--- config.mk ---
export PLATFORM = asap7
export DESIGN_NAME = digitron_scan_driver
export DESIGN_NICKNAME = d
export VERILOG_FILES = /design/src/rtl/digitron_scan_driver.sv
export SDC_FILE = /design/constraint.sdc
export NUM_CORES = 1
export LEC_CHECK = 0
export BUFFER_PORTS_ARGS = -buffer_cell BUFx2_ASAP7_75t_R
export CORE_MARGIN = 1
export CORE_UTILIZATION = 45
export CORNER = TC
export CTS_CLUSTER_DIAMETER = 10
export DETAILED_ROUTE_END_ITERATION = 10
export GPL_TIMING_DRIVEN = 0
export PLACE_DENSITY_LB_ADDON = 0.05
export SETUP_SLACK_MARGIN = 20.0
export SYNTH_ARGS = -nofsm -noshare
export SYNTH_HDL_FRONTEND = slang
export SYNTH_SLANG_ARGS = --single-unit
--- constraint.sdc ---
# times in ps, capacitances in fF
create_clock -name CLK -period 292 [get_ports CLK]
set_input_delay 29.2 -clock CLK [delete_from_list [all_inputs] [get_ports CLK]]
set_output_delay 29.2 -clock CLK [all_outputs]
set_load 2 [all_outputs]
--- src/rtl/digitron_scan_driver.sv ---
// rtl/digitron_scan_driver.sv - multiplexed 7-segment scan driver with frame-aligned double buffering
module digitron_scan_driver #(
    parameter int NUM_DIGITS   = 4,      // digit positions scanned, 2..8
    parameter int SCAN_DIV     = 50000,  // CLK cycles per digit slot
    parameter int BLANK_CYC    = 500,    // all-off cycles at the start of each slot
    parameter int LZS          = 1,      // 1 = suppress leading zeros
    parameter int BLINK_FRAMES = 64      // frames per blink half-period
) (
    input  logic                    CLK,            // system clock
    input  logic                    RST,            // synchronous reset, active-high
    input  logic [4*NUM_DIGITS-1:0] data_in,        // hex nibbles, [3:0] = digit 0
    input  logic [NUM_DIGITS-1:0]   dp_in,          // decimal point per digit
    input  logic [NUM_DIGITS-1:0]   blink_in,       // blink enable per digit
    input  logic                    load,           // capture strobe
    output logic                    pending,        // captured value not yet shown
    output logic                    frame_done,     // pulse after the last slot of a frame
    output logic [7:0]              Digitron_Out,   // {dp,g,f,e,d,c,b,a}, active-high
    output logic [NUM_DIGITS-1:0]   DigitronCS_Out  // digit selects, active-low
);

    localparam int PRE_W = (SCAN_DIV > 1) ? $clog2(SCAN_DIV) : 1;
    localparam int IDX_W = $clog2(NUM_DIGITS);
    localparam int BLK_W = (BLINK_FRAMES > 1) ? $clog2(BLINK_FRAMES) : 1;

    localparam logic [PRE_W-1:0] PRE_LAST = PRE_W'(SCAN_DIV - 1);
    localparam logic [IDX_W-1:0] IDX_LAST = IDX_W'(NUM_DIGITS - 1);
    localparam logic [BLK_W-1:0] BLK_LAST = BLK_W'(BLINK_FRAMES - 1);

    logic [PRE_W-1:0]        pre;
    logic [IDX_W-1:0]        idx;
    logic [BLK_W-1:0]        blink_cnt;
    logic                    phase;

    logic [4*NUM_DIGITS-1:0] shadow_data;
    logic [NUM_DIGITS-1:0]   shadow_dp;
    logic [NUM_DIGITS-1:0]   shadow_blink;
    logic [4*NUM_DIGITS-1:0] pend_data;
    logic [NUM_DIGITS-1:0]   pend_dp;
    logic [NUM_DIGITS-1:0]   pend_blink;

    logic                    slot_end;
    logic                    frame_end;
    logic                    in_gap;
    logic [3:0]              cur_nib;
    logic                    cur_dp;
    logic                    cur_blank;
    logic [NUM_DIGITS-1:0]   cs_sel;
    logic [NUM_DIGITS-1:0]   lz_blank;
    logic                    upper_zero;

    function automatic logic [6:0] seg_decode(input logic [3:0] nib);
        case (nib)
            4'h0:    seg_decode = 7'h3f;
            4'h1:    seg_decode = 7'h06;
            4'h2:    seg_decode = 7'h5b;
            4'h3:    seg_decode = 7'h4f;
            4'h4:    seg_decode = 7'h66;
            4'h5:    seg_decode = 7'h6d;
            4'h6:    seg_decode = 7'h7d;
            4'h7:    seg_decode = 7'h07;
            4'h8:    seg_decode = 7'h7f;
            4'h9:    seg_decode = 7'h6f;
            4'ha:    seg_decode = 7'h77;
            4'hb:    seg_decode = 7'h7c;
            4'hc:    seg_decode = 7'h39;
            4'hd:    seg_decode = 7'h5e;
            4'he:    seg_decode = 7'h79;
            default: seg_decode = 7'h71;
        endcase
    endfunction

    assign slot_end  = (pre == PRE_LAST);
    assign frame_end = slot_end && (idx == IDX_LAST);
    assign in_gap    = (32'(pre) < 32'(BLANK_CYC));

    always_comb begin
        lz_blank   = '0;
        upper_zero = 1'b1;
        // Walk down from the most significant digit; a digit is a leading zero
        // while every nibble from it upwards is zero. Digit 0 is never blanked.
        for (int k = NUM_DIGITS - 1; k >= 1; k--) begin
            upper_zero  = upper_zero && (shadow_data[4*k +: 4] == 4'h0);
            lz_blank[k] = upper_zero;
        end

        cur_nib   = 4'h0;
        cur_dp    = 1'b0;
        cur_blank = 1'b0;
        cs_sel    = '1;
        for (int k = 0; k < NUM_DIGITS; k++) begin
            if (idx == IDX_W'(k)) begin
                cur_nib   = shadow_data[4*k +: 4];
                cur_dp    = shadow_dp[k];
                cur_blank = ((LZS != 0) && lz_blank[k]) || (phase && shadow_blink[k]);
                cs_sel[k] = 1'b0;
            end
        end
    end

    always_ff @(posedge CLK) begin
        if (RST) begin
            pre            <= '0;
            idx            <= '0;
            blink_cnt      <= '0;
            phase          <= 1'b0;
            shadow_data    <= '0;
            shadow_dp      <= '0;
            shadow_blink   <= '0;
            pend_data      <= '0;
            pend_dp        <= '0;
            pend_blink     <= '0;
            pending        <= 1'b0;
            frame_done     <= 1'b0;
            Digitron_Out   <= 8'h00;
            DigitronCS_Out <= '1;
        end else begin
            pre <= slot_end ? '0 : pre + 1'b1;
            if (slot_end) begin
                idx <= (idx == IDX_LAST) ? '0 : idx + 1'b1;
            end

            frame_done <= frame_end;

            if (frame_end) begin
                if (pending) begin
                    shadow_data  <= pend_data;
                    shadow_dp    <= pend_dp;
                    shadow_blink <= pend_blink;
                end
                if (blink_cnt == BLK_LAST) begin
                    blink_cnt <= '0;
                    phase     <= ~phase;
                end else begin
                    blink_cnt <= blink_cnt + 1'b1;
                end
            end

            // A load on the boundary cycle lands in pend_reg after the older
            // value has been moved to the shadow, so it waits one more frame.
            if (load) begin
                pend_data  <= data_in;
                pend_dp    <= dp_in;
                pend_blink <= blink_in;
                pending    <= 1'b1;
            end else if (frame_end) begin
                pending    <= 1'b0;
            end

            if (in_gap) begin
                DigitronCS_Out <= '1;
                Digitron_Out   <= 8'h00;
            end else begin
                DigitronCS_Out <= cs_sel;
                Digitron_Out   <= cur_blank ? 8'h00 : {cur_dp, seg_decode(cur_nib)};
            end
        end
    end

endmodule

=== Word level (Yosys, flattened, before mapping) ===
Memories as Yosys holds them, arrays and structs flattened. A register that Yosys moved wholly into a read port is not among the register bits.
Index checks and enable logic that the tools add are counted.

* $add $sub $neg: 3
* Magnitude comparators: 1
* Equal/unequal tests: 5
* Multiplexer cells: 20
* Bitwise operators: 1
* Reductions and logical operators: 20

{| class="wikitable"
|+ Operators by type and width
! kind !! number
|-
| $add A16 B1 Y16 const B || 1
|-
| $eq A16 B16 Y1 const B || 1
|-
| $lt A16 B9 Y1 const B || 1
|-
| $mux W4 || 4
|-
| $mux W1 || 14
|-
| $logic_not A4 Y1 || 3
|-
| $logic_and A1 B1 Y1 || 7
|-
| $add A6 B1 Y6 const B || 1
|-
| $eq A6 B6 Y1 const B || 1
|-
| $mux W6 || 1
|-
| $eq A2 B2 Y1 const B || 2
|-
| $reduce_and A2 Y1 || 2
|-
| $reduce_or A2 Y1 || 2
|-
| $logic_or A1 B1 Y1 || 3
|-
| $reduce_or A3 Y1 || 1
|-
| $add A2 B1 Y2 const B || 1
|-
| $eq A2 B1 Y1 const B || 1
|-
| $logic_not A2 Y1 || 1
|-
| $mux W2 || 1
|-
| $reduce_bool A2 Y1 || 1
|-
| $not A1 Y1 || 1
|}

* Bits in registers: 87
* Bits in read-only memories: 112
* Input port bits: 27
* Output and inout bits: 14
* Logic and storage cells: 65
* Memories: 1

{| class="wikitable"
|+ Memory list
! name !! depth !! bits a word !! rd ports !! clocked after memory_dff !! wr ports !! line !! RTL
|-
| (name not given) || 16 || 7 || 1 || 1 || 0 || 52 || <nowiki>case (nib)</nowiki>
|}

=== Depth between registers and ports, before layout ===
Gate-level depths: netlist of the first run.

* Depth in word-level cells: 8
* Mapped depth: 6
* Mapped depth without buffers: 5

=== Worst setup path after synthesis of the first run ===
No wires, ideal clock.

* Kind: register to register
* Start: reg pre[3]
* End: reg pre[15]
* Setup time: 17.3 ps
* Arrival: 278.3 ps
* Data required time: 274.7 ps
* Slack: -3.6 ps
* Stages on the path, launching flop included: 7
* Path buffers: 1
* Clock period less this slack: 295.6 ps
* Cells stage by stage: DFFHQNx1 > OR4x1 > BUFx3 > OR4x1 > OR4x1 > XOR2x2 > AND2x2

* Cells in the longest elaborated chain, start to end: 2
* Elaborated cells between the ends (all ways): 3
* Classes of those cells: add/sub: 1; eq/ne: 1; reduce/logical: 1

{| class="wikitable"
|+ Ends and longest elaborated chain
! element !! line !! RTL
|-
| start, declared || 29 || <nowiki>logic [PRE_W-1:0] pre;</nowiki>
|-
| start signal, assigned || 117 || <nowiki>pre <= slot_end ? '0 : pre + 1'b1;</nowiki>
|-
| branches (longest 2 deep; another with $add A16 B1 Y16) || -- ||
|}

Several ways; the timed one is not identified.
A chain may end at the register's enable or synchronous reset.

=== Final worst setup path of the first run ===
* Start: reg pre[9]
* End: reg shadow_data[6]

* Cells in the longest elaborated chain, start to end: 3

{| class="wikitable"
|+ Ends and longest elaborated chain
! element !! line !! RTL
|-
| $eq A16 B16 Y1 || 72 || <nowiki>assign slot_end = (pre == PRE_LAST);</nowiki>
|-
| $logic_and A1 B1 Y1 || 73 || <nowiki>assign frame_end = slot_end && (idx == IDX_LAST);</nowiki>
|-
| $reduce_and A2 Y1 (no line) || -- ||
|-
| end signal, assigned || 126 || <nowiki>shadow_data <= pend_data;</nowiki>
|-
| end, declared || 34 || <nowiki>logic [4*NUM_DIGITS-1:0] shadow_data;</nowiki>
|}

Every way passes these cells.

==> impl_metrics.env, run 1 <==
export IMPL_status="finished, violations left"
export IMPL_violations="setup timing"
export IMPL_clk_latency_ps=65
export IMPL_min_path_type="in2reg"
export IMPL_drt_total_wl_um=1030
export IMPL_io_buffer_count=39
export IMPL_fin_crit_ps=302
export IMPL_fin_area_um2=70.0
export IMPL_grt_use_total_pct=7.26
export IMPL_drive_above_1_share_pct=44.4
export IMPL_worst_slack_ps=-10.2
export IMPL_clk_transition_reported_paths_ps=26
export IMPL_placed_cell_area_um2=63.1
export IMPL_cp_data_required_time_ps=346
export IMPL_post_place_cells=541
export IMPL_dr_max_layer_used="M5"
export IMPL_fp_row_count=41
export IMPL_die_w_um=13.3
export IMPL_syn_area_per_cell_um2=0.138
export IMPL_antenna_left=0
export IMPL_clockRootBuffer="BUFx4"
export IMPL_instances_no_fill=609
export IMPL_async_reset_ff_share_pct=0
export IMPL_place_congestion=0.535
export IMPL_fillers=668
export IMPL_path_class="reg2reg"
export IMPL_synthFlopType="DFFHQNx1"
export IMPL_grt_overflow_total=0
export IMPL_synth_fp_nets=447
export IMPL_drt_pass1_iterations=2
export IMPL_hold_viol_final=0
export IMPL_cts_buffers=9
export IMPL_grt_max_degree=14
export IMPL_wl_m3_um=474
export IMPL_ys_warn_count=1
export IMPL_clock_skew_ps=3.74
export IMPL_initial_core_util_pct=46.3
export IMPL_viasPerCell=6.50
export IMPL_holdWs_ps=9.19
export IMPL_place_hpwl_um=750
export IMPL_tightestPinTransition_ps=58.3
export IMPL_synth_cells=420
export IMPL_nNetsFinal=549
export IMPL_yosysSeqAreaShare_pct=43.8
export IMPL_power_density_mw_per_mm2=9230
export IMPL_io_pin_count=41
export IMPL_cts_sinks=87
export IMPL_fin_util_pct=56.0
export IMPL_endpoint_kind="flop"
export IMPL_grt_pass1_wl_um=1680
export IMPL_cp_max_fo=10
export IMPL_slew_violations=0
export IMPL_netlist_area_um2=57.9
export IMPL_core_um2=125
export IMPL_detail_route_wl_per_cell_um=1.70
export IMPL_antenna_cells=0
export IMPL_die_y_um=13.3
export IMPL_yosysUniqueCellTypes=32
export IMPL_critPathLaunchType="flop"
export IMPL_rsz0062_at_grt="true"
export IMPL_layout_area_overhead_vs_synth_pct=20.9
export IMPL_cts_buffer_depth=2
export IMPL_setup_viol=15
export IMPL_cts_tree="built"
export IMPL_critPathArrivalTime_ps=356
export IMPL_slew_headroom_pct=81.8
export IMPL_fmax_ghz=3.31
export IMPL_drcViolationCount=0
export IMPL_p_leak_nw=69.1
export IMPL_die_area_um2=178
export IMPL_wl_m4_um=56
export IMPL_vias=3956
export IMPL_ys_ff_latch=87
export IMPL_peakVddDrop_uv=4970
export IMPL_htree_levels=3
export IMPL_drv_cap=0
export IMPL_min_period_over_period_pct=104
export IMPL_drt_iter0_drc=45
export IMPL_drt_m2_wl_um=471
export IMPL_grt_pass1_vias=3649
[placed cells by master (no fill, tap or decap), types with 2 or more instances in the layout]
cell type  instances
BUFx2             82
AOI21x1            2
AND4x1             9
AOI211x1           3
BUFx4              9
NAND2x1           59
OAI21x1            4
OA21x2             3
OA211x2           51
NAND2x2            2
BUFx3             25
XNOR2x2            3
DFFHQNx1          87
XOR2x2             4
AO21x1             9
AO211x2            6
AND3x1            17
BUFx6f            11
OR2x2             14
INVx1             45
OR3x1             17
AO221x1            2
NOR2x1            10
AND2x2            15
AOI221x1          10
OR4x1             14
[power by group]
group | switching, mW | internal, mW
registers | 0.00613 | 0.358
logic | 0.0186 | 0.0246
clock network | 0.117 | 0.121
[per-stage QoR]
stage	TNS (ps)	setup WS [ps]	total power, mW
floorplan	-27.8	-3.55	0.405
global placement	-363	-18.8	0.415
detailed placement	-407	-19.6	0.415
CTS	-140	-11.0	0.651
global route	-218	-16.9	0.662
finish	-133	-10.2	0.646
[state kept, by name, indices dropped and copies added (netlist names)]
register	flops
Digitron_Out	8
pend_data	16
shadow_blink	4
pending	1
idx	2
shadow_dp	4
shadow_data	16
pend_blink	4
frame_done	1
phase	1
pend_dp	4
pre	16
blink_cnt	6
DigitronCS_Out	4
[cell usage after synthesis (6+ instances only)]
library cell	n	area share [%]
OR3x1	17	2.6
OA211x2	51	10
AND4x1	9	1.6
INVx1	46	3.5
BUFx2	18	2.3
DFFHQNx1	87	44
AND3x1	17	2.6
AND2x2	16	2.4
AO211x2	6	2.4
OR4x1	14	2.5
OR2x2	14	2.1
AO21x1	9	1.4
AOI221x1	10	3.5
NAND2x1	61	9.2
NOR2x1	10	1.5
[layout make-up]
type,count,area (µm²),area share [%]
Clock inverter,1,0.0729,0.104
Tap cell,82,2.39,3.42
Sequential cell,87,25.4,36.3
Clock buffer,15,1.90,2.71
Buffer,24,2.30,3.29
Multi-Input combinational cell,263,28.7,41.0
Inverter,46,2.03,2.90
Timing Repair Buffer,91,7.25,10.4
[kinds of logic after synthesis]
logic type	count (synthesis)	synth area share (%)
xor+xnor	7	1.94
fa+ha+maj	1	0.227
simple gates	163	25.7
flops	87	43.8
compound gates	92	21.4
buf+inv	70	6.95
[worst max-delay path, stage by stage (launching register included)]
cell and delay, ps:
DFFHQNx1 68, OR4x1 43, OR4x1 46, OR5x1 61, BUFx6f 31, NAND2x1 13
OA211x2 28
[path summary, 6_finish.rpt]
check,from,end,slack (ps),cells after the start
min,dp_in[2],pend_dp[2]$_SDFFE_PP0P_,9,3
min reg2reg,blink_cnt[3]$_SDFFE_PP0P_,blink_cnt[3]$_SDFFE_PP0P_,53,1
max reg2reg,pre[9]$_SDFF_PP0_,shadow_data[6]$_SDFFE_PP0P_,-10,6
max,pre[9]$_SDFF_PP0_,shadow_data[6]$_SDFFE_PP0P_,-10,6
[repair_timing]
| item | 4_1_cts | 5_1_grt |
|---|---|---|
| cloned | 1 | 0 |
| endpoints found under the hold margin | 27 | 0 |
| endpoints found under the setup margin | 51 | 39 |
| resized for setup | 9 | 9 |
| setup buffers | 16 | 9 |
| pin swaps | 5 | 10 |
| hold buffers | 26 | 0 |
[routing by layer]
layer	GRT usage, %	vias up
M4	2.30	30
M7	0	-
M3	13.5	123
M2	17.0	2139
M5	2.95	0
M1	-	1664
M6	0	0
No activity file was read; power rests on OpenSTA's default activity.
==> run 2: changes to the inputs <==
--- a/config.mk
+++ b/config.mk
@@ -17,3 +17,4 @@
 export SYNTH_ARGS = -nofsm -noshare
 export SYNTH_HDL_FRONTEND = slang
 export SYNTH_SLANG_ARGS = --single-unit
+export TNS_END_PERCENT = 5
==> impl_metrics.env, run 2 (synthesis gave the netlist of run 1 again) <==
export IMPL_status="complete, no violations"
export IMPL_endpoint_kind="flop"
export IMPL_drt_iter0_drc=106
export IMPL_drv_cap=0
export IMPL_fin_util_pct=54.7
export IMPL_post_place_cells=541
export IMPL_wl_m4_um=47
export IMPL_multi_input_area_um2=28.5
export IMPL_placed_cell_area_um2=63.1
export IMPL_ff_latch_area_um2=25.4
export IMPL_grt_most_used_layer="M2"
export IMPL_die_area_um2=178
export IMPL_htree_levels=3
export IMPL_cts_sinks=87
export IMPL_min_path_type="in2reg"
export IMPL_slew_violations=0
export IMPL_holdWs_ps=8.05
export IMPL_min_period_over_period_pct=99.7
export IMPL_p_leak_nw=64.9
export IMPL_core_um2=125
export IMPL_tightestPinTransition_ps=57.6
export IMPL_layout_area_overhead_vs_synth_pct=18.0
export IMPL_initial_core_util_pct=46.3
export IMPL_final_common_cell="DFFHQNx1"
export IMPL_worst_slack_ps=0.966
export IMPL_clk_latency_ps=66
export IMPL_die_y_um=13.3
export IMPL_slew_headroom_pct=82.0
export IMPL_drcViolationCount=0
export IMPL_viasPerCell=6.44
export IMPL_clk_transition_reported_paths_ps=28
export IMPL_grt_pass1_wl_um=1700
export IMPL_antenna_cells=0
export IMPL_grt_pass1_vias=3779
export IMPL_grt_overflow_total=0
export IMPL_cp_data_required_time_ps=345
export IMPL_hold_viol_final=0
export IMPL_fin_crit_ps=291
export IMPL_rsz0062_at_grt="true"
export IMPL_drive_above_1_share_pct=42.9
export IMPL_drt_m2_wl_um=465
export IMPL_vias=3856
export IMPL_fp_row_count=41
export IMPL_nNetsFinal=539
export IMPL_pre_cts_slack_ps=-19.4
export IMPL_fmax_ghz=3.44
export IMPL_setup_viol=0
export IMPL_clockRootBuffer="BUFx4"
export IMPL_path_class="reg2reg"
export IMPL_grt_use_total_pct=7.36
export IMPL_power_density_mw_per_mm2=9110
export IMPL_drt_total_wl_um=1010
export IMPL_place_hpwl_um=755
export IMPL_crit_chain="OR4x1 > OR4x1 > OR5x1 > BUFx6f > NAND2x1 > OA211x2"
export IMPL_peakVddDrop_uv=4820
export IMPL_finalPower_mw=0.622
export IMPL_max_stage_delay_ps=61
export IMPL_final_cell_mix="87 x DFFHQNx1, 83 x BUFx2, 61 x NAND2x1"
export IMPL_cts_buffer_depth=2
export IMPL_wl_m3_um=468
export IMPL_critPathArrivalTime_ps=344
export IMPL_instances_no_fill=599
export IMPL_fin_area_um2=68.3
export IMPL_cpMaxStageDelayCell="OR5x1"
export IMPL_globalRoutem4Util_pct=2.30
export IMPL_place_congestion=0.535
export IMPL_fillers=704
export IMPL_detail_route_wl_per_cell_um=1.69
export IMPL_top_regs="pend_data x16, pre x16, shadow_data x16"
export IMPL_cts_tree="built"
export IMPL_critPathLaunchType="flop"
export IMPL_io_buffer_count=39
export IMPL_drt_pass1_iterations=3
export IMPL_cts_buffers=9
export IMPL_worst_path_most_repeated_cell="OR4x1"
export IMPL_fin_tns_setup_ps=0
export IMPL_cp_max_fo=10
export IMPL_globalRoutem2Util_pct=16.7
export IMPL_clock_skew_ps=4.18
export IMPL_die_w_um=13.3
export IMPL_io_pin_count=41
export IMPL_antenna_left=0
export IMPL_use_m3_pct=14.2
export IMPL_grt_max_degree=15
==> run 2: worst max-delay path: cells and delay by family (launching register included) <==
kind / cells / cell delay, ps
simple gates: 4 / 160
compound gates: 1 / 28
flops: 1 / 58
buf+inv: 1 / 31
==> run 2: area by class of cell <==
| cell class | count | area share (%) |
|---|---|---|
| clock buffers | 13 | 2.09 |
| repair buffers | 81 | 9.08 |
| flip-flops and latches | 87 | 37.2 |
| plain buffers | 24 | 3.05 |
| clock inverters | 3 | 0.427 |
| multi-input cells | 263 | 41.7 |
| well taps | 82 | 3.50 |
| inverters | 46 | 2.97 |
==> run 2: path summary, 6_finish.rpt <==
path | from | to | slack (ps) | depth (start not counted)
setup / recovery | pre[9]$_SDFF_PP0_ | shadow_data[0]$_SDFFE_PP0P_ | 1 | 6
hold / removal | dp_in[2] | pend_dp[2]$_SDFFE_PP0P_ | 8 | 3
setup reg to reg | pre[9]$_SDFF_PP0_ | shadow_data[0]$_SDFFE_PP0P_ | 1 | 6
hold reg to reg | blink_cnt[3]$_SDFFE_PP0P_ | blink_cnt[3]$_SDFFE_PP0P_ | 53 | 1
==> run 2: layer usage <==
layer  share of wire (%)  up-vias
M4                   4.6       28
M6                     0        0
M3                    46      101
M5                   3.2        0
M7                     0        -
M1                     -     1644
M2                    46     2083
==> run 2: power breakdown <==
group          internal (mW)  total (mW)  switching [mW]
Combinational         0.0243      0.0429          0.0185
Sequential             0.358       0.364         0.00620
Clock                 0.0916       0.215           0.123
==> run 2: timing repair <==
item                                    in CTS  in global routing
hold buffers                                26                  0
endpoints found under the setup margin      51                 48
pin swaps                                    3                  7
resized for setup                            1                  2
endpoints found under the hold margin       26                  0
setup buffers                               15                  1
